File: config.mk
export PLATFORM = ihp-sg13g2
export DESIGN_NAME = rect_fall_sched
export DESIGN_NICKNAME = d
export VERILOG_FILES = /design/src/rtl/rect_fall_sched.sv
export SDC_FILE = /design/constraint.sdc
export NUM_CORES = 1
export LEC_CHECK = 0
export BUFFER_PORTS_ARGS = -buffer_cell sg13g2_buf_2
export CELL_PAD_IN_SITES_DETAIL_PLACEMENT = 1
export CELL_PAD_IN_SITES_GLOBAL_PLACEMENT = 2
export CORE_MARGIN = 17
export CORE_UTILIZATION = 41
export CTS_BUF_LIST = sg13g2_buf_4 sg13g2_buf_8
export DETAILED_ROUTE_END_ITERATION = 10
export GPL_TIMING_DRIVEN = 0
export PLACE_DENSITY_LB_ADDON = 0.1
export RECOVER_POWER = 25
export SYNTH_ARGS = -nofsm -noshare
export SYNTH_HDL_FRONTEND = slang
export SYNTH_SLANG_ARGS = --single-unit
File: constraint.sdc
create_clock -name clk -period 2.9 [get_ports clk]
set_input_delay 0.58 -clock clk [delete_from_list [all_inputs] [get_ports clk]]
set_output_delay 0.58 -clock clk [all_outputs]
set_load 0.005 [all_outputs]
File: src/rtl/rect_fall_sched.sv
// rect_fall_sched: gravity scheduler for up to N_OBJ falling rectangles.
// One shared prescaler ticks a sequencer that walks all objects per tick.
//
// Ports:
//   clk, rst      clock, asynchronous active-high reset
//   start         spawn request pulse
//   lift          lift request for the most recently spawned object
//   clear         level: LANDED objects return to IDLE with ypos 0
//   pause         level: prescaler count held, no ticks
//   ypos_bus      object i ypos at [i*YW +: YW]
//   active        object i falling
//   landed        object i resting on the floor
//   landed_pulse  1-cycle pulse when a scan lands an object
//   spawn_fail    1-cycle pulse when a spawn finds no IDLE object
//   tick_overrun  sticky: tick arrived while one was still pending
//   busy          sequencer not waiting
module rect_fall_sched #(
  parameter int N_OBJ      = 4,
  parameter int TICK_DIV   = 4_000_000,
  parameter int VER_PIXELS = 600,
  parameter int YW         = 12,
  parameter int FALL_STEP  = 1,
  parameter int LIFT_STEP  = 8
) (
  input  logic              clk,
  input  logic              rst,
  input  logic              start,
  input  logic              lift,
  input  logic              clear,
  input  logic              pause,
  output logic [N_OBJ*YW-1:0] ypos_bus,
  output logic [N_OBJ-1:0]  active,
  output logic [N_OBJ-1:0]  landed,
  output logic              landed_pulse,
  output logic              spawn_fail,
  output logic              tick_overrun,
  output logic              busy
);

  localparam int IW = (N_OBJ > 1) ? $clog2(N_OBJ) : 1;
  localparam int CW = (TICK_DIV > 1) ? $clog2(TICK_DIV) : 1;

  localparam logic [YW:0]   FLOOR_W = (YW+1)'(VER_PIXELS-1);
  localparam logic [YW:0]   STEP_W  = (YW+1)'(FALL_STEP);
  localparam logic [YW-1:0] FLOOR_Y = YW'(VER_PIXELS-1);
  localparam logic [YW-1:0] LIFT_Y  = YW'(LIFT_STEP);
  localparam logic [CW-1:0] CNT_MAX = CW'(TICK_DIV-1);
  localparam logic [IW-1:0] IDX_MAX = IW'(N_OBJ-1);

  typedef enum logic [1:0] {
    S_WAIT, S_SCAN, S_SPAWN, S_LIFT
  } seq_t;

  typedef enum logic [1:0] {
    O_IDLE, O_FALL, O_LANDED
  } obj_t;

  seq_t            r_seq, w_seq_nx;
  logic [CW-1:0]   r_cnt;
  logic            w_tick_req;
  logic            r_tick_p, r_start_p, r_lift_p;
  logic            w_tick_clr, w_start_clr, w_lift_clr;
  logic            r_ovr, r_lpulse, r_sfail;
  logic [IW-1:0]   r_idx, r_last;
  logic            r_last_v;
  obj_t            r_st [N_OBJ];
  logic [YW-1:0]   r_y  [N_OBJ];

  logic [YW-1:0]   w_sy, w_ly, w_lift_y;
  logic [YW:0]     w_sum;
  logic            w_land;
  logic            w_free_v;
  logic [IW-1:0]   w_free_i;

  assign w_tick_req = !pause && (r_cnt == CNT_MAX);

  always_ff @(posedge clk or posedge rst) begin
    if (rst) begin
      r_cnt <= '0;
    end else if (!pause) begin
      r_cnt <= (r_cnt == CNT_MAX) ? '0 : r_cnt + CW'(1);
    end
  end

  always_ff @(posedge clk or posedge rst) begin
    if (rst) begin
      r_seq <= S_WAIT;
    end else begin
      r_seq <= w_seq_nx;
    end
  end

  always_comb begin
    w_seq_nx    = r_seq;
    w_tick_clr  = 1'b0;
    w_start_clr = 1'b0;
    w_lift_clr  = 1'b0;
    unique case (r_seq)
      S_WAIT: begin
        if (r_tick_p) begin
          w_seq_nx   = S_SCAN;
          w_tick_clr = 1'b1;
        end else if (r_start_p) begin
          w_seq_nx    = S_SPAWN;
          w_start_clr = 1'b1;
        end else if (r_lift_p) begin
          w_seq_nx   = S_LIFT;
          w_lift_clr = 1'b1;
        end
      end
      S_SCAN: begin
        if (r_idx == IDX_MAX) w_seq_nx = S_WAIT;
      end
      S_SPAWN: w_seq_nx = S_WAIT;
      S_LIFT:  w_seq_nx = S_WAIT;
      default: w_seq_nx = S_WAIT;
    endcase
  end

  // A request arriving on its own service edge stays pending.
  always_ff @(posedge clk or posedge rst) begin
    if (rst) begin
      r_tick_p  <= 1'b0;
      r_start_p <= 1'b0;
      r_lift_p  <= 1'b0;
      r_ovr     <= 1'b0;
    end else begin
      r_tick_p  <= w_tick_req | (r_tick_p & ~w_tick_clr);
      r_start_p <= start | (r_start_p & ~w_start_clr);
      r_lift_p  <= lift | (r_lift_p & ~w_lift_clr);
      r_ovr     <= r_ovr | (w_tick_req & r_tick_p);
    end
  end

  assign w_sy   = r_y[r_idx];
  assign w_sum  = {1'b0, w_sy} + STEP_W;
  assign w_land = (w_sum >= FLOOR_W);

  assign w_ly     = r_y[r_last];
  assign w_lift_y = (w_ly >= LIFT_Y) ? w_ly - LIFT_Y : '0;

  always_comb begin
    w_free_v = 1'b0;
    w_free_i = '0;
    for (int i = N_OBJ-1; i >= 0; i--) begin
      if (r_st[i] == O_IDLE) begin
        w_free_v = 1'b1;
        w_free_i = IW'(i);
      end
    end
  end

  always_ff @(posedge clk or posedge rst) begin
    if (rst) begin
      for (int i = 0; i < N_OBJ; i++) begin
        r_st[i] <= O_IDLE;
        r_y[i]  <= '0;
      end
      r_idx    <= '0;
      r_last   <= '0;
      r_last_v <= 1'b0;
      r_lpulse <= 1'b0;
      r_sfail  <= 1'b0;
    end else begin
      r_lpulse <= 1'b0;
      r_sfail  <= 1'b0;
      r_idx    <= (r_seq == S_SCAN) ? r_idx + IW'(1) : '0;
      unique case (r_seq)
        S_SCAN: begin
          if (r_st[r_idx] == O_FALL) begin
            if (w_land) begin
              r_y[r_idx]  <= FLOOR_Y;
              r_st[r_idx] <= O_LANDED;
              r_lpulse    <= 1'b1;
            end else begin
              r_y[r_idx] <= w_sum[YW-1:0];
            end
          end
        end
        S_SPAWN: begin
          if (w_free_v) begin
            r_st[w_free_i] <= O_FALL;
            r_y[w_free_i]  <= '0;
            r_last         <= w_free_i;
            r_last_v       <= 1'b1;
          end else begin
            r_sfail <= 1'b1;
          end
        end
        S_LIFT: begin
          if (r_last_v && r_st[r_last] == O_FALL) begin
            r_y[r_last] <= w_lift_y;
          end
        end
        default: ;
      endcase
      // Clear only touches LANDED objects; a fresh spawn keeps last_valid.
      if (clear) begin
        for (int i = 0; i < N_OBJ; i++) begin
          if (r_st[i] == O_LANDED) begin
            r_st[i] <= O_IDLE;
            r_y[i]  <= '0;
            if (r_last_v && r_last == IW'(i) &&
                !(r_seq == S_SPAWN && w_free_v)) begin
              r_last_v <= 1'b0;
            end
          end
        end
      end
    end
  end

  always_comb begin
    ypos_bus = '0;
    active   = '0;
    landed   = '0;
    for (int i = 0; i < N_OBJ; i++) begin
      ypos_bus[i*YW +: YW] = r_y[i];
      active[i] = (r_st[i] == O_FALL);
      landed[i] = (r_st[i] == O_LANDED);
    end
  end

  assign landed_pulse = r_lpulse;
  assign spawn_fail   = r_sfail;
  assign tick_overrun = r_ovr;
  assign busy         = (r_seq != S_WAIT);

endmodule

File: ihp-sg13g2_excerpts/config.mk
# From ihp-sg13g2/config.mk (excerpt)
# A value set with ?= is a default, which the design's own settings replace.
export DONT_USE_CELLS += \
sg13g2_lgcp_1 \
sg13g2_sighold \
sg13g2_slgcp_1 \
sg13g2_dfrbp_2
export IO_PLACER_V ?= Metal2
export IO_PLACER_H ?= Metal3
export MIN_ROUTING_LAYER    ?= Metal2
export MAX_ROUTING_LAYER    ?= Metal5
File: ihp-sg13g2_excerpts/tech.lef
# From ihp-sg13g2/lef/sg13g2_tech.lef (excerpt)
LAYER Metal2
  TYPE ROUTING ;
  DIRECTION VERTICAL ;
  PITCH 0.48 ;
  WIDTH 0.20 ;
END Metal2
LAYER Metal3
  TYPE ROUTING ;
  DIRECTION HORIZONTAL ;
  PITCH 0.42 ;
  WIDTH 0.20 ;
END Metal3
LAYER Metal4
  TYPE ROUTING ;
  DIRECTION VERTICAL ;
  PITCH 0.48 ;
  WIDTH 0.20 ;
END Metal4
LAYER Metal5
  TYPE ROUTING ;
  DIRECTION HORIZONTAL ;
  PITCH 0.42 ;
  WIDTH 0.20 ;
END Metal5
# From ihp-sg13g2/lef/sg13g2_stdcell.lef (excerpt)
SITE CoreSite
  CLASS CORE ;
  SIZE 0.48 BY 3.78 ;
END CoreSite
File: ihp-sg13g2_excerpts/setRC.tcl
# From ihp-sg13g2/setRC.tcl (excerpt)
# Resistance in kohm and capacitance in pF, per um of wire. Final timing uses extracted values instead.
set_layer_rc -layer Metal2 -resistance 2.53519E-03 -capacitance 1.69121E-04
set_layer_rc -layer Metal3 -resistance 1.54329E-03 -capacitance 1.82832E-04
set_layer_rc -layer Metal4 -resistance 6.31424E-04 -capacitance 1.66454E-04
set_layer_rc -layer Metal5 -resistance 6.84051E-04 -capacitance 8.57431E-05
set_wire_rc -signal -resistance 2.07259E-03 -capacitance 1.73072E-04
set_wire_rc -clock -resistance 2.48603E-03 -capacitance 1.44812E-04
File: ihp-sg13g2_excerpts/cells.lib
/* Parts of the Liberty data used for synthesis and timing (excerpt, values as in the source). It
   holds, for a selection of cell families, the type with the most instances after synthesis of the
   first run. Some cells of the worst setup path after layout of the first run are included. Some of
   that path's arcs have their delay table, in full. Where several tables fit an arc's edges, the
   slowest sets its delay; tables that set no delay on this path are left out. The other tables are
   samples, cut to their first index points. Everything else is left out. */
/* ihp-sg13g2/lib/sg13g2_stdcell_typ_1p20V_25C.lib */
library (sg13g2_stdcell_typ_1p20V_25C) {
  delay_model : table_lookup;
  capacitive_load_unit (1,pf);
  leakage_power_unit : "1pW";
  time_unit : "1ns";
  voltage_unit : "1V";
  nom_temperature : 25;
  nom_voltage : 1.2;
  operating_conditions (sg13g2_stdcell_typ_1p20V_25C) {
    process : 1;
    temperature : 25;
    voltage : 1.2;
  }
  power_lut_template (POWER_7x7ds1) {
    variable_1 : input_transition_time;
    variable_2 : total_output_net_capacitance;
  }
  lu_table_template (TIMING_DELAY_7x7ds1) {
    variable_1 : input_net_transition;
    variable_2 : total_output_net_capacitance;
  }
  power_lut_template (passive_POWER_7x1ds1) {
    variable_1 : input_transition_time;
  }
  cell (sg13g2_a22oi_1) {
    area : 10.8486;
    cell_leakage_power : 138.865;
    pin (Y) {
      direction : "output";
      function : "!((A1*A2)+(B1*B2))";
      internal_power () {
        related_pin : "B2";
        rise_power (POWER_7x7ds1) {
          index_1 ("0.0186, 0.0966");
          index_2 ("0.001, 0.0234");
          values ( \
            "0.00281697, 0.00308297", \
            "0.0025287, 0.00283682" \
          );
        }
      }
    }
    pin (A1) {
      direction : "input";
      capacitance : 0.00310361;
    }
    pin (A2) {
      direction : "input";
      capacitance : 0.00309569;
    }
    pin (B1) {
      direction : "input";
      capacitance : 0.00303787;
    }
    pin (B2) {
      direction : "input";
      capacitance : 0.00301539;
    }
  }
  cell (sg13g2_dfrbpq_1) {
    area : 48.9888;
    cell_leakage_power : 510.516;
    pin (Q) {
      direction : "output";
      function : "IQ";
    }
    pin (CLK) {
      direction : "input";
      capacitance : 0.00276968;
      internal_power () {
        rise_power (passive_POWER_7x1ds1) {
          index_1 ("0.0186, 0.0966");
          values ( \
            "0.0110468, 0.0106605" \
          );
        }
      }
    }
    pin (D) {
      direction : "input";
      capacitance : 0.00141962;
    }
    pin (RESET_B) {
      direction : "input";
      capacitance : 0.00508666;
    }
    ff (IQ,IQN) {
      clear : "RESET_B'";
      clocked_on : "CLK";
      next_state : "D";
    }
  }
  cell (sg13g2_mux4_1) {
    area : 38.1024;
    pin (X) {
      direction : "output";
      function : "(A0*(!S0*!S1))+(A1*(S0*!S1))+(A2*(!S0*S1))+(A3*(S0*S1))";
      timing () {
        related_pin : "S0";
        timing_sense : negative_unate;
        timing_type : combinational;
        when : "(A2 * !A3 * S1)";
        cell_fall (TIMING_DELAY_7x7ds1) {
          index_1 ("0.0186, 0.0966, 0.174, 0.3294, 0.6408, 1.263, 2.5074");
          index_2 ("0.001, 0.0234, 0.039, 0.0648, 0.108, 0.18, 0.3");
          values ( \
            "0.194835, 0.275779, 0.316005, 0.376246, 0.473544, 0.633285, 0.898353", \
            "0.234428, 0.315231, 0.355565, 0.416041, 0.513167, 0.672991, 0.938279", \
            "0.259685, 0.3404, 0.380296, 0.440952, 0.538142, 0.697789, 0.963171", \
            "0.296848, 0.377372, 0.417106, 0.477745, 0.574825, 0.734406, 0.999884", \
            "0.352369, 0.433161, 0.472763, 0.533236, 0.630368, 0.789764, 1.05485", \
            "0.432988, 0.514317, 0.554269, 0.61458, 0.711835, 0.871289, 1.13639", \
            "0.545097, 0.628162, 0.66899, 0.729649, 0.827378, 0.987331, 1.25271" \
          );
        }
      }
    }
    pin (A0) {
      direction : "input";
      capacitance : 0.0027824;
    }
    pin (A1) {
      direction : "input";
      capacitance : 0.00275974;
    }
    pin (A2) {
      direction : "input";
      capacitance : 0.00278105;
    }
    pin (A3) {
      direction : "input";
      capacitance : 0.00284281;
    }
    pin (S0) {
      direction : "input";
      capacitance : 0.00824878;
    }
    pin (S1) {
      direction : "input";
      capacitance : 0.00501805;
    }
  }
  cell (sg13g2_nand3_1) {
    area : 9.072;
    cell_leakage_power : 87.1848;
    pin (Y) {
      direction : "output";
      function : "!(A*B*C)";
    }
    pin (A) {
      direction : "input";
      capacitance : 0.00287977;
    }
    pin (B) {
      direction : "input";
      capacitance : 0.00300949;
    }
    pin (C) {
      direction : "input";
      capacitance : 0.00297917;
    }
  }
  cell (sg13g2_nor2_1) {
    area : 7.2576;
    cell_leakage_power : 82.9235;
    pin (Y) {
      direction : "output";
      function : "!(A+B)";
      timing () {
        related_pin : "B";
        timing_sense : negative_unate;
        timing_type : combinational;
        cell_rise (TIMING_DELAY_7x7ds1) {
          index_1 ("0.0186, 0.0966, 0.174, 0.3294, 0.6408, 1.263, 2.5074");
          index_2 ("0.001, 0.0234, 0.039, 0.0648, 0.108, 0.18, 0.3");
          values ( \
            "0.0354437, 0.167884, 0.257977, 0.406183, 0.654438, 1.06774, 1.75696", \
            "0.0583183, 0.203188, 0.293381, 0.442158, 0.690831, 1.10461, 1.79402", \
            "0.0706742, 0.236449, 0.327929, 0.476635, 0.725244, 1.14, 1.82824", \
            "0.0875366, 0.294866, 0.395804, 0.54924, 0.798443, 1.21217, 1.90141", \
            "0.110238, 0.382659, 0.507416, 0.682432, 0.944948, 1.36212, 2.05097", \
            "0.139966, 0.503209, 0.664244, 0.885028, 1.19355, 1.64636, 2.34522", \
            "0.178398, 0.659607, 0.878351, 1.16965, 1.5666, 2.11326, 2.89652" \
          );
        }
      }
    }
    pin (A) {
      direction : "input";
      capacitance : 0.00304068;
    }
    pin (B) {
      direction : "input";
      capacitance : 0.00291906;
    }
  }
  cell (sg13g2_o21ai_1) {
    area : 9.072;
    cell_leakage_power : 126.64;
    pin (Y) {
      direction : "output";
      function : "!((A1+A2)*B1)";
      timing () {
        related_pin : "A1";
        timing_sense : negative_unate;
        timing_type : combinational;
        cell_rise (TIMING_DELAY_7x7ds1) {
          index_1 ("0.0186, 0.0966, 0.174, 0.3294, 0.6408, 1.263, 2.5074");
          index_2 ("0.001, 0.0234, 0.039, 0.0648, 0.108, 0.18, 0.3");
          values ( \
            "0.0668415, 0.223627, 0.330984, 0.508018, 0.804765, 1.29807, 2.12143", \
            "0.0953483, 0.256032, 0.363672, 0.540956, 0.837477, 1.33134, 2.15476", \
            "0.113884, 0.283765, 0.391799, 0.569293, 0.86581, 1.36012, 2.18272", \
            "0.14018, 0.334521, 0.447091, 0.626565, 0.923634, 1.41808, 2.24234", \
            "0.177062, 0.419033, 0.545726, 0.737104, 1.04045, 1.5361, 2.35958", \
            "0.230108, 0.545586, 0.69841, 0.92049, 1.25197, 1.76604, 2.59242", \
            "0.311662, 0.729801, 0.929623, 1.20332, 1.59581, 2.17108, 3.04503" \
          );
        }
      }
    }
    pin (A1) {
      direction : "input";
      capacitance : 0.00337155;
    }
    pin (A2) {
      direction : "input";
      capacitance : 0.0033406;
    }
    pin (B1) {
      direction : "input";
      capacitance : 0.00320963;
    }
  }
}
* Yosys cells after proc, flatten, opt, wreduce, memory -nomap -nowiden
Index checks and enable logic that the tools add are counted.
Word-level totals: bits in registers 91, logic and storage cells 186
Operators by class: $add $sub $neg 4, $lt $le $gt $ge 8, eq/ne operators 20, muxes and demuxes 84, bitwise operators 25, reduce and logical (&&, ||, !) cells 26
Operators with widths (number):
- two-way mux 48 bit | 5
- two-way mux 12 bit | 12
- case mux 48 bit (3 select lines) | 1
- bitwise mux 48 bit | 2
- demux 12 bit (select 2 bit) | 3
- bitwise AND 48 bit | 1
- binary-select mux 12 bit (select 2 bit) | 2
- NOT 48 bit | 1
- two-way mux 2 bit | 19
- two-way mux 8 bit | 4
- two-way mux 1 bit | 29
- bitwise AND 24 bit | 1
- NOT 24 bit | 1
- OR 24 bit | 1
- adder 22 x 1 -> 22 bit, second input constant | 1
- equality test 22 bit, second input constant | 1
- two-way mux 22 bit | 1
- equality test 2 bit, second input constant | 9
- equality test 2 x 1 -> 1 bit, second input constant | 8
- case mux 8 bit (2 select lines) | 1
- logical AND 1 bit | 14
- adder 12 x 1 -> 13 bit, second input constant | 1
- greater-or-equal comparator 13 x 10 -> 1 bit, second input constant | 1
- greater-or-equal comparator 12 x 4 -> 1 bit, second input constant | 1
- other kinds (21) | 47

* Longest topological paths before layout
Gate-level depths: netlist of the first run.
depth in word-level cells 17, gate-level depth with buffers 10, depth with buffers taken out 8

* Least setup slack after synthesis of the first run
OpenSTA, ideal clock, no wires.
path kind input to register, from input pause, to register r_cnt[21], arrival time 1535 ps, path slack 1240 ps, cell stages on the path 8, path through nor2b_2 > and4_1 > buf_1 > and4_1 > buf_1 > and4_1 > or3_1 > nand3_1
RTL lines:
- start: declaration | line 30 | input logic pause,
- end signal: assignment | line 81 | r_cnt <= (r_cnt == CNT_MAX) ? '0 : r_cnt + CW'(1);
- end: declaration | line 59 | logic [CW-1:0] r_cnt;

* Worst setup path in the final report of the first run
from register r_idx[0], to register r_y (netlist bit ypos_bus[4])
On the way: longest elaborated chain between the ends 11
Ends and longest elaborated chain:
- start: declaration | line 64 | logic [IW-1:0] r_idx, r_last;
- start signal: assignment | line 167 | r_idx <= (r_seq == S_SCAN) ? r_idx + IW'(1) : '0;
- NOT 2 -> 3 bit (implied by the code) *
- binary-select mux 12 bit (select 2 bit) (tied with other cells) | line 135 | assign w_sy = r_y[r_idx];
- two-way mux 12 bit (implied by the code) or logical AND 1 bit (tied branches) | line 135, 172, 176
- two-way mux 12 bit (on tied branches) | line 135, 172, 176
- adder 12 x 1 -> 13 bit or demux 12 bit (select 2 bit) (tied branches) | line 136, 172, 176
- greater-or-equal comparator 13 x 10 -> 1 bit (tied with other cells) | line 137 | assign w_land = (w_sum >= FLOOR_W);
- two-way mux 48 bit | line 171 | if (w_land) begin
- two-way mux 48 bit * | line 170 | if (r_st[r_idx] == O_FALL) begin
- case mux 48 bit (3 select lines) * | line 168 | unique case (r_seq)
- two-way mux 12 bit | line 200 | if (r_st[i] == O_LANDED) begin
- two-way mux 48 bit * | line 198 | if (clear) begin
- end signal: indexed assignment | line 176 | r_y[r_idx] <= w_sum[YW-1:0];
- end signal: indexed assignment | line 192 | r_y[r_last] <= w_lift_y;
- end: declaration | line 67 | logic [YW-1:0] r_y [N_OBJ];
Every way passes the cells marked *; elsewhere a longest branch is shown, timed or not. The select of a mux whose other input is x is not followed. A chain may end at the register's enable or synchronous reset.

* The excerpt's cells in the synthesized netlist of the first run
Cells by type:
- dfrbpq_1 | number 91, area of all instances 4458.0 um^2
- o21ai_1 | number 46, area of all instances 417.3 um^2
- a22oi_1 | number 44, area of all instances 477.3 um^2
- nor2_1 | number 37, area of all instances 268.5 um^2
- nand3_1 | number 34, area of all instances 308.4 um^2
- mux4_1 | number 25, area of all instances 952.6 um^2
- other types (28) | number 261, area of all instances 2707.1 um^2
- all cells | number 538, area of all instances 9589.3 um^2

* Slew, load and delay along the final worst setup path of the first run
Loads are pin plus wire capacitance. Wire resistance can move a delay away from a plain table lookup.
Launch: path kind register to register, clock arrival at the launching flip-flop 0.2316 ns
Arcs:
- dfrbpq_1 | arc CLK->Q, edge in and out rise->rise, input wire delay 0.0000 ns, input transition 0.0295 ns, fanout 2, load 0.0247 pF, arc delay 0.2304 ns
- buf_8 | arc A->X, edge in and out rise->rise, input wire delay 0.0002 ns, input transition 0.1063 ns, fanout 3, load 0.0458 pF, arc delay 0.1141 ns
- buf_1 | arc A->X, edge in and out rise->rise, input wire delay 0.0000 ns, input transition 0.0382 ns, fanout 8, load 0.1024 pF, arc delay 0.3428 ns
- buf_8 | arc A->X, edge in and out rise->rise, input wire delay 0.0006 ns, input transition 0.4183 ns, fanout 3, load 0.0319 pF, arc delay 0.1815 ns
- buf_1 | arc A->X, edge in and out rise->rise, input wire delay 0.0004 ns, input transition 0.0457 ns, fanout 8, load 0.0723 pF, arc delay 0.2625 ns
- mux4_1 | arc S0->X, edge in and out rise->fall, input wire delay 0.0025 ns, input transition 0.2979 ns, fanout 1, load 0.0042 pF, arc delay 0.3007 ns
- nor2_1 | arc B->Y, edge in and out fall->rise, input wire delay 0.0000 ns, input transition 0.0462 ns, fanout 7, load 0.0309 pF, arc delay 0.2234 ns
- a21oi_1 | arc B1->Y, edge in and out rise->fall, input wire delay 0.0006 ns, input transition 0.2648 ns, fanout 1, load 0.0044 pF, arc delay 0.0826 ns
- buf_4 | arc A->X, edge in and out fall->fall, input wire delay 0.0000 ns, input transition 0.0752 ns, fanout 8, load 0.0642 pF, arc delay 0.1328 ns
- buf_2 | arc A->X, edge in and out fall->fall, input wire delay 0.0018 ns, input transition 0.0637 ns, fanout 3, load 0.0243 pF, arc delay 0.1136 ns
- buf_1 | arc A->X, edge in and out fall->fall, input wire delay 0.0001 ns, input transition 0.0498 ns, fanout 8, load 0.0493 pF, arc delay 0.1787 ns
- o21ai_1 | arc A1->Y, edge in and out fall->rise, input wire delay 0.0008 ns, input transition 0.1568 ns, fanout 1, load 0.0046 pF, arc delay 0.1366 ns
- o21ai_1 | arc B1->Y, edge in and out rise->fall, input wire delay 0.0000 ns, input transition 0.1040 ns, fanout 1, load 0.0025 pF, arc delay 0.0601 ns
End of the path: arrival time 2.5986 ns, data required time 3.0130 ns, path slack 0.4143 ns

==> impl_metrics.env, run 1 <==
export IMPL_outcome="finished with violations"
export IMPL_failed_checks="fanout limit"
export IMPL_beginning_of_the_critical_path="r_idx[0]"
export IMPL_post_route_period_util=0.857
export IMPL_ctsResizeCount=0
export IMPL_grt_util_metal2=0.238
export IMPL_vdd_ir_max_v=0.00656
export IMPL_synth_distinct_cells=34
export IMPL_seq_area_frac_synth=0.465
export IMPL_critPathSlowestCell="sg13g2_buf_1"
export IMPL_drc=0
export IMPL_cts_sink_count=91
export IMPL_hold_buffers=0
export IMPL_worst_r2r_startpoint="r_idx[0]"
export IMPL_clock_tree_htree_level_count=4
export IMPL_final_min_clock_period_ns=2.49
export IMPL_synthesis_instances=538
export IMPL_first_pass_iters=4
export IMPL_worst_path_largest_cell_delay_ns=0.34
export IMPL_setup_repair_after_global_routing_missed_its_margin="no"
export IMPL_global_route_overflow_total=0
export IMPL_timing_critical_path_to_type="register"
export IMPL_worstHoldPathType="register to register"
export IMPL_cts_buffers_inserted=17
export IMPL_detailroute_via_count=4827
export IMPL_maximum_number_of_pins_on_one_net_before_global_route_repair=17
export IMPL_worst_path_dominant_cell_family="buffers and inverters"
export IMPL_fin_nets=666
export IMPL_detailed_place_area_sq_um=10500
export IMPL_overall_routing_resource_usage=0.101
export IMPL_syn2layout_area_growth_pct=13.4
export IMPL_clk_insertion_delay_late_ns=0.24
export IMPL_r2r_slack_ns=0.41
export IMPL_grt_pass1_wl_um=38100
export IMPL_p_per_area_nw_per_um2=457
export IMPL_final_hold_violation_count=0
export IMPL_syn_mean_instance_area_sq_um=17.8
export IMPL_gp_congestion=0.498
export IMPL_routed_wire_length_per_instance_um=39.2
export IMPL_grt_metal3_usage=0.169
export IMPL_die_area_sq_um=34900
export IMPL_drtIter0Drc=370
export IMPL_timing_worst_slew_pin_value_ns=0.671
export IMPL_cts_tree="done"
export IMPL_worst_r2r_cell_count=12
export IMPL_worstHoldPathCells=1
export IMPL_fin_total_pwr_w=0.00496
export IMPL_port_buffers=65
export IMPL_setup_viol_count_final=0
export IMPL_cts_root_buffer="sg13g2_buf_8"
export IMPL_std_cell_rows=39
export IMPL_power_switching_share=0.304
export IMPL_total_leakage_power_nw=730
export IMPL_die_height_um=187
export IMPL_most_common_layout_cells="sg13g2_dfrbpq_1 (91), sg13g2_buf_2 (69), sg13g2_buf_1 (60)"
export IMPL_switching_power_w=0.00151
export IMPL_die_w_um=187
export IMPL_max_slew_margin_rel=0.732
export IMPL_fillCellCount=1496
export IMPL_hold_end="r_cnt[0]"
export IMPL_worstSetupPathType="register to register"
export IMPL_drive_gt1_frac=0.155
export IMPL_max_cap_violations=0
export IMPL_fanout_violations=1
export IMPL_grt_pass1_vias=4960
export IMPL_setup_worst_path_start_class="register"
export IMPL_hold_slack_ns=0.277
export IMPL_cp_required_ns=3.01
export IMPL_finalInstanceArea_sq_um=10900
export IMPL_dp_hpwl_um=19600
export IMPL_worst_r2r_endpoint="ypos_bus[4]"
export IMPL_grt_metal4_usage=0.00501
export IMPL_crit_fanout=8
export IMPL_ios=66
export IMPL_cts_repair_timing_setup_buffer_count=0
export IMPL_syn_area_sq_um=9590
export IMPL_synthesis_yosys_warnings=1
export IMPL_n_antenna_cell=0
export IMPL_syn_num_nets=544
export IMPL_route_antenna_remaining_nets=0
export IMPL_timing_critical_path_arrival_ns=2.60
export IMPL_worstHoldStart="r_cnt[0]"
export IMPL_pwr_share_comb=0.375
export IMPL_worstPathBufferInverterCount=7
export IMPL_top_cell_by_count_worst_path="sg13g2_buf_1"
export IMPL_viasPerCell=7.28
export IMPL_finClkSkew_ns=0.00645
export IMPL_detail_route_wirelength_um=26000
export IMPL_floorplan_initialDensity=0.426
export IMPL_cts_clk_slew_worst_paths_ns=0.04
export IMPL_synth_ff_latch_count=91
export IMPL_coreArea_sq_um=22500
export IMPL_fmax_mhz=402
export IMPL_grt_antenna_before_repair=0
export IMPL_tapcell_inserted=0
export IMPL_gr_max_usage_layer="Metal2"
export IMPL_p_clk_frac=0.156
export IMPL_share_seq_of_total_power=0.469
export IMPL_crit_path_cell_trace="buf_8 > buf_1 > buf_8 > buf_1 > mux4_1 > nor2_1 > a21oi_1 > buf_4 > buf_2 > buf_1 > o21ai_1 > o21ai_1"
export IMPL_cts_root_to_sink_buffers=2
export IMPL_mostFrequentLayoutCell="sg13g2_dfrbpq_1"
export IMPL_internal_power_w=0.00345
export IMPL_slew_violations=0
worst max path at each step:
stage,depth (start not counted),end,slack [ns]
2_1_floorplan,1,landed_pulse,0.54
3_3_place_gp,2,r_st[2],-0.15
3_5_place_dp,12,ypos_bus[4],0.47
4_1_cts,12,ypos_bus[28],0.45
5_1_grt,12,ypos_bus[28],0.29
6_report,12,ypos_bus[4],0.41
per-stage QoR:
step	instances	TNS [ns]	worst slack, ns	utilization
4_1_cts	663	0	0.450	0.484
3_3_place_gp	603	-11.57	-0.151	0.452
5_1_grt	663	0	0.293	0.483
2_1_floorplan	538	0	0.541	-
6_report	663	0	0.414	0.483
3_5_place_dp	641	0	0.469	0.465
synth_stat cells (all sizes together):
cell	n	area (sq um)
dfrbpq	91	4460
o21ai	46	417
a22oi	44	477
buf	40	494
nor2	37	269
a21oi	34	308
nand2	34	247
nand3	34	308
mux4	25	953
inv	21	114
xnor2	19	276
nor3	15	143
nor2b	14	134
and2	12	109
or2	10	90.7
xor2	10	145
a21o	9	114
nand2b	9	81.6
nand4	8	87.1
nor4	8	98.0
mux2	4	72.6
a221oi	3	43.5
and4	3	43.5
or3	3	38.1
and3	2	25.4
or4	2	29.0
nand3b	1	12.7
power groups by stage:
stage / clock, W / sequential, W / combinational (W)
6_report: 0.000775 / 0.00233 / 0.00186
2_1_floorplan: 0 / 0.00229 / 0.00125
4_1_cts: 0.000788 / 0.00232 / 0.00185
3_3_place_gp: 0 / 0.00234 / 0.00177
3_5_place_dp: 0 / 0.00234 / 0.00184
5_1_grt: 0.000833 / 0.00236 / 0.00200
kinds of logic (layout without fill, tap and decap cells):
family,count (synthesis),count (layout),share of synthesized area
muxes,29,29,0.107
and+or+nand+nor,192,192,0.179
xor gates and xnor gates,29,29,0.0439
AOI/OAI and AO/OA,136,136,0.142
buffers and inverters,61,186,0.0634
DFF,91,91,0.465
flip-flops by register name, summed over array words and instances (netlist names):
name and cells:
tick_overrun 1, r_idx 2, spawn_fail 1, r_lift_p 1, ypos_bus 48, r_start_p 1, r_st 8, landed_pulse 1
r_tick_p 1, r_seq 2, r_last 2, r_last_v 1, r_cnt 22
area by class of cell:
| type | count | area, sq um | area share |
|---|---|---|---|
| Clock buffer | 17 | 401 | 0.0369 |
| Clock inverter | 5 | 27.2 | 0.00250 |
| Sequential cell | 91 | 4460 | 0.410 |
| Inverter | 21 | 114 | 0.0105 |
| Multi-Input combinational cell | 386 | 4520 | 0.416 |
| Timing Repair Buffer | 103 | 858 | 0.0789 |
| Buffer | 40 | 492 | 0.0452 |
per-layer routing:
metal	routed length, um	part of all wire
Metal2	12400	0.48
Metal3	12300	0.47
Metal4	1250	0.048
Metal5	36	0.0014
No activity file was read; power rests on OpenSTA's default activity.
==> run 2: changes to the inputs <==
- ABC_AREA: default -> 1
- CORE_UTILIZATION: 41 -> 38
==> impl_metrics.env, run 2 <==
export IMPL_most_common_layout_cells="sg13g2_nand2_1 (124), sg13g2_buf_1 (95), sg13g2_a21oi_1 (93)"
export IMPL_fillCellCount=1871
export IMPL_drtIter0Drc=458
export IMPL_post_synth_top_area_fraction=0.449
export IMPL_timing_critical_path_arrival_ns=2.83
export IMPL_worstSetupPathType="register to register"
export IMPL_final_min_clock_period_ns=2.72
export IMPL_std_cell_rows=42
export IMPL_route_antenna_remaining_nets=0
export IMPL_p_per_area_nw_per_um2=418
export IMPL_number_of_flip_flops_in_the_largest_register=48
export IMPL_worstHoldPathType="register to register"
export IMPL_cts_root_buffer="sg13g2_buf_8"
export IMPL_detailed_place_area_sq_um=10800
export IMPL_syn_area_sq_um=9940
export IMPL_total_leakage_power_nw=863
export IMPL_ys_flop_type="sg13g2_dfrbpq_1"
export IMPL_synth_area_top_cells="sg13g2_dfrbpq_1 (45%), sg13g2_nand2_1 (9.1%), sg13g2_a21oi_1 (8.5%)"
export IMPL_cts_sink_count=91
export IMPL_failed_checks="fanout limit"
export IMPL_fmax_mhz=367
export IMPL_ios=66
export IMPL_synthesis_yosys_warnings=1
export IMPL_syn_mean_instance_area_sq_um=13.7
export IMPL_detailroute_via_count=5749
export IMPL_max_slew_margin_rel=0.792
export IMPL_cts_root_to_sink_buffers=2
export IMPL_die_w_um=196
export IMPL_cts_clk_slew_worst_paths_ns=0.04
export IMPL_finClkSkew_ns=0.0118
export IMPL_cp_required_ns=3.01
export IMPL_post_route_period_util=0.938
export IMPL_final_hold_violation_count=0
export IMPL_finalInstanceArea_sq_um=11300
export IMPL_mostFrequentLayoutCell="sg13g2_nand2_1"
export IMPL_detail_route_wirelength_um=30700
export IMPL_die_height_um=196
export IMPL_wl_metal4_um=1670
export IMPL_coreArea_sq_um=25600
export IMPL_post_synth_top_count_cell="sg13g2_nand2_1"
export IMPL_timing_critical_path_to_type="register"
export IMPL_cts_buffers_inserted=17
export IMPL_grt_antenna_before_repair=0
export IMPL_viasPerCell=6.70
export IMPL_crit_fanout=8
export IMPL_syn_num_nets=731
export IMPL_outcome="finished with violations"
export IMPL_cts_tree="done"
export IMPL_metal3_wire_length_um=13500
export IMPL_routed_wire_length_per_instance_um=35.8
export IMPL_setup_viol_count_final=0
export IMPL_max_cap_violations=0
export IMPL_timing_worst_slew_pin_value_ns=0.523
export IMPL_syn2layout_area_growth_pct=13.2
export IMPL_floorplan_initialDensity=0.388
export IMPL_port_buffers=65
export IMPL_grt_pass1_vias=5836
export IMPL_fin_nets=861
export IMPL_clock_tree_htree_level_count=4
export IMPL_synth_distinct_cells=27
export IMPL_overall_routing_resource_usage=0.108
export IMPL_drive_gt1_frac=0.0967
export IMPL_setup_worst_path_start_class="register"
export IMPL_setup_repair_after_global_routing_missed_its_margin="no"
export IMPL_dp_hpwl_um=23800
export IMPL_global_route_overflow_total=0
export IMPL_post_synth_most_frequent_cells="sg13g2_nand2_1 (125), sg13g2_a21oi_1 (93), sg13g2_dfrbpq_1 (91)"
export IMPL_wl_metal2_um=15300
export IMPL_setup_tns_ns=0
export IMPL_first_pass_iters=5
export IMPL_seq_area_frac_synth=0.449
export IMPL_slew_violations=0
export IMPL_fanout_violations=1
export IMPL_grt_pass1_wl_um=45500
export IMPL_synth_area_leader_cell="sg13g2_dfrbpq_1"
export IMPL_vdd_ir_max_v=0.0112
export IMPL_synthesis_instances=725
export IMPL_die_area_sq_um=38300
export IMPL_synth_ff_latch_count=91
export IMPL_drc=0
export IMPL_n_antenna_cell=0
export IMPL_gp_congestion=0.486
export IMPL_tapcell_inserted=0
export IMPL_clk_insertion_delay_late_ns=0.25
export IMPL_maximum_number_of_pins_on_one_net_before_global_route_repair=17
[run 2: cell types whose count changed after synthesis, sizes merged, moves of 6 or more]
cell | before | now
or2 | 10 | 0
nand2 | 34 | 131
nand3 | 34 | 40
a21oi | 34 | 93
nor2 | 37 | 71
mux4 | 25 | 0
a22oi | 44 | 57
o21ai | 46 | 21
nor2b | 14 | 23
inv | 21 | 82
buf | 40 | 32
[run 2: metrics by stage]
stage,power (W),utilization,worst slack (ns),hold slack (ns),cells
after floorplan,0.00320,-,0.541,0.260,725
after global placement,0.00381,0.411,-0.173,0.270,790
after detailed placement,0.00391,0.422,-0.140,0.277,829
after CTS,0.00470,0.440,0.0791,0.286,856
after global routing,0.00497,0.439,0.00676,0.301,858
final,0.00471,0.439,0.179,0.281,858
[run 2: power breakdown]
group / switching, W / total (W) / internal [W]
clock: 0.000356 / 0.000789 / 0.000433
sequential: 0.000130 / 0.00215 / 0.00202
combinational: 0.00123 / 0.00177 / 0.000539
total: 0.00172 / 0.00471 / 0.00299
[run 2: layout make-up]
cell class                      count  area, sq um  area share
Timing Repair Buffer              111          882      0.0784
Sequential cell                    91         4460       0.396
Buffer                             32          301      0.0268
Inverter                           82          452      0.0402
Clock inverter                      5         27.2     0.00242
Clock buffer                       17          401      0.0356
Multi-Input combinational cell    520         4730       0.420
[run 2: layer usage]
metal   GRT usage  vias to the layer above  part of all wire
Metal1          -                     2777                 -
Metal2      0.270                     2747              0.50
Metal3      0.169                      213              0.44
Metal4    0.00589                       12             0.054
Metal5          0                        -            0.0062
[run 2: critical path, stage by stage (launching register included)]
cell,delay (ns)
sg13g2_dfrbpq_1,0.19
sg13g2_buf_8,0.08
sg13g2_buf_1,0.18
sg13g2_inv_2,0.08
sg13g2_nor2_2,0.07
sg13g2_buf_2,0.13
sg13g2_buf_2,0.19
sg13g2_a21oi_1,0.11
sg13g2_nand2_2,0.08
sg13g2_nand3_1,0.15
sg13g2_nor3_2,0.16
sg13g2_nand3_1,0.17
sg13g2_xnor2_1,0.15
sg13g2_nor2_1,0.08
sg13g2_nor2_1,0.05
sg13g2_nor3_2,0.16
sg13g2_buf_8,0.12
sg13g2_buf_1,0.19
sg13g2_nand3_1,0.14
sg13g2_a21oi_1,0.08
[run 2: worst paths after layout]
| kind | startpoint | end | slack, ns | cells past startpoint |
|---|---|---|---|---|
| max in group asynchronous | rst | r_cnt[17] | 1.37 | 6 |
| max | r_idx[0] | ypos_bus[19] | 0.18 | 19 |
| min reg2reg | r_cnt[10] | r_cnt[10] | 0.28 | 1 |
| min in group asynchronous | rst | ypos_bus[8] | 0.90 | 4 |
| min | r_cnt[10] | r_cnt[10] | 0.28 | 1 |
| max reg2reg | r_idx[0] | ypos_bus[19] | 0.18 | 19 |
[run 2: logic make-up after synthesis]
group / after synthesis / synth area share
buffers and inverters: 114 / 0.0758
xor gates and xnor gates: 25 / 0.0365
AOI/OAI and AO/OA: 179 / 0.177
and+or+nand+nor: 316 / 0.262
DFF: 91 / 0.449
[run 2: what timing repair did]
| item | 4_1_cts | 5_1_grt |
|---|---|---|
| hold buffers | 0 | 0 |
| pin swaps | 3 | 2 |
| setup buffers | 5 | 2 |
| setup endpoints to repair | 8 | 36 |
| gates cloned | 0 | 0 |
| gates resized for setup | 1 | 4 |
==> run 3: changes to the inputs <==
- CORE_UTILIZATION: 38 -> 37
- CTS_BUF_LIST: sg13g2_buf_4 sg13g2_buf_8 -> sg13g2_buf_8 sg13g2_buf_16
==> impl_metrics.env, run 3 (synthesis results as in run 2) <==
export IMPL_first_pass_iters=5
export IMPL_cts_clk_slew_worst_paths_ns=0.03
export IMPL_top_cell_by_count_worst_path="sg13g2_nand2_1"
export IMPL_r2r_slack_ns=0.16
export IMPL_pre_cts_ws_ns=-0.0871
export IMPL_wl_metal2_um=15400
export IMPL_grt_antenna_before_repair=0
export IMPL_global_route_overflow_total=0
export IMPL_crit_path_cell_trace="buf_8 > buf_1 > inv_2 > nor2_2 > buf_2 > buf_2 > a21oi_1 > nand2_2 > nand3_1 > nor3_2 > buf_1 > nand2_1 > xnor2_1 > nor2_1 > nand2_1 > nand2_2 > nand4_1 > nand2_1 > a21oi_1"
export IMPL_port_buffers=65
export IMPL_cts_tree="done"
export IMPL_n_antenna_cell=0
export IMPL_die_area_sq_um=39200
export IMPL_final_min_clock_period_ns=2.74
export IMPL_wl_metal4_um=1630
export IMPL_floorplan_initialDensity=0.384
export IMPL_coreArea_sq_um=25900
export IMPL_fanout_violations=1
export IMPL_worst_r2r_endpoint="ypos_bus[30]"
export IMPL_number_of_flip_flops_in_the_largest_register=48
export IMPL_drc=0
export IMPL_fin_nets=862
export IMPL_max_slew_margin_rel=0.812
export IMPL_grt_pass1_vias=5760
export IMPL_hold_slack_ns=0.282
export IMPL_detail_route_wirelength_um=30600
export IMPL_detailroute_via_count=5738
export IMPL_layout_setup_ws_ns=0.162
export IMPL_tapcell_inserted=0
export IMPL_drive_gt1_frac=0.126
export IMPL_vdd_ir_max_v=0.00585
export IMPL_crit_fanout=8
export IMPL_setup_viol_count_final=0
export IMPL_finClkSkew_ns=0.0128
export IMPL_timing_critical_path_to_type="register"
export IMPL_worstHoldPathCells=1
export IMPL_timing_critical_path_arrival_ns=2.92
export IMPL_slew_violations=0
export IMPL_clock_tree_htree_level_count=4
export IMPL_maximum_number_of_pins_on_one_net_before_global_route_repair=17
export IMPL_worst_path_largest_cell_delay_ns=0.27
export IMPL_max_cap_violations=0
export IMPL_most_common_layout_cells="sg13g2_nand2_1 (124), sg13g2_a21oi_1 (93), sg13g2_dfrbpq_1 (91)"
export IMPL_worstHoldStart="r_cnt[10]"
export IMPL_dp_hpwl_um=23900
export IMPL_std_cell_rows=42
export IMPL_internal_power_w=0.00340
export IMPL_cts_buffers_inserted=17
export IMPL_worst_r2r_startpoint="r_idx[0]"
export IMPL_hold_end="r_cnt[10]"
export IMPL_setup_repair_after_global_routing_missed_its_margin="no"
export IMPL_mostFrequentLayoutCell="sg13g2_nand2_1"
export IMPL_total_leakage_power_nw=865
export IMPL_worst_r2r_cell_count=19
export IMPL_pwr_share_comb=0.343
export IMPL_metal3_wire_length_um=13500
export IMPL_die_height_um=198
export IMPL_final_hold_violation_count=0
export IMPL_post_route_period_util=0.944
export IMPL_clk_insertion_delay_late_ns=0.31
export IMPL_share_seq_of_total_power=0.416
export IMPL_cp_required_ns=3.08
export IMPL_power_switching_share=0.343
export IMPL_p_clk_frac=0.241
export IMPL_gp_congestion=0.474
export IMPL_timing_worst_slew_pin_value_ns=0.470
export IMPL_worstHoldPathType="register to register"
export IMPL_setup_worst_path_start_class="register"
export IMPL_cts_root_buffer="sg13g2_buf_8"
export IMPL_critPathSlowestCell="sg13g2_nand4_1"
export IMPL_fin_total_pwr_w=0.00518
export IMPL_outcome="finished with violations"
export IMPL_die_w_um=198
export IMPL_failed_checks="fanout limit"
export IMPL_p_per_area_nw_per_um2=444
export IMPL_cts_root_to_sink_buffers=2
export IMPL_fmax_mhz=365
export IMPL_syn2layout_area_growth_pct=17.4
export IMPL_routed_wire_length_per_instance_um=35.6
export IMPL_worstSetupPathType="register to register"
export IMPL_route_antenna_remaining_nets=0
export IMPL_viasPerCell=6.68
export IMPL_grt_pass1_wl_um=45100
export IMPL_ios=66
export IMPL_overall_routing_resource_usage=0.105
export IMPL_hold_buffers=0
export IMPL_drtIter0Drc=371
export IMPL_cts_sink_count=91
export IMPL_switching_power_w=0.00178
## run 3: how the worst max path moves through the flow
stage,startpoint,slack (ns),depth (start not counted),endpoint
after global placement,rst,-0.20,2,spawn_fail
after floorplan,rst,0.54,1,landed_pulse
after detailed placement,r_idx[0],-0.09,17,ypos_bus[19]
after CTS,r_idx[0],0.002,18,ypos_bus[19]
final,r_idx[0],0.16,19,ypos_bus[30]
after global routing,r_idx[0],0.01,20,ypos_bus[15]
## run 3: metal layers
| layer | vias to the layer above | share of wire | track usage |
|---|---|---|---|
| Metal1 | 2778 | - | - |
| Metal4 | 4 | 0.053 | 0.00519 |
| Metal3 | 201 | 0.44 | 0.169 |
| Metal5 | - | 0.0022 | 0 |
| Metal2 | 2755 | 0.50 | 0.258 |
## run 3: per-stage QoR
stage	utilization	cell area, sq um	setup TNS (ns)	instances
finish	0.450	11700	0	859
global route	0.450	11700	0	859
CTS	0.448	11600	0	853
detailed placement	0.417	10800	-0.395	829
global placement	0.406	10500	-15.89	790
floorplan	-	9940	0	725
## run 3: critical path, delay by kind of cell (launching register included)
kind            cells  cell delay, ns
compound gates      2            0.18
simple gates       10            1.26
flops               1            0.19
xor+xnor            1            0.20
buf+inv             6            0.76
## run 3: final cells by class
class | count | area [sq um]
Timing Repair Buffer | 112 | 945
Fill cell | 1902 | 14200
Buffer | 32 | 301
Multi-Input combinational cell | 520 | 4730
Clock buffer | 17 | 749
Sequential cell | 91 | 4460
Clock inverter | 5 | 27.2
Inverter | 82 | 452
## run 3: power by group through the flow
stage	clock network, W	logic, W	registers, W
after global routing	0.00132	0.00195	0.00217
after detailed placement	0	0.00174	0.00217
after global placement	0	0.00163	0.00217
after floorplan	0	0.00107	0.00213
final	0.00125	0.00178	0.00215
after CTS	0.00126	0.00174	0.00216
## run 3: what timing repair did
item | in CTS | in global routing
gates resized for setup | 0 | 6
setup buffers | 2 | 6
endpoints found under the setup margin | 7 | 37
pin swaps | 2 | 2
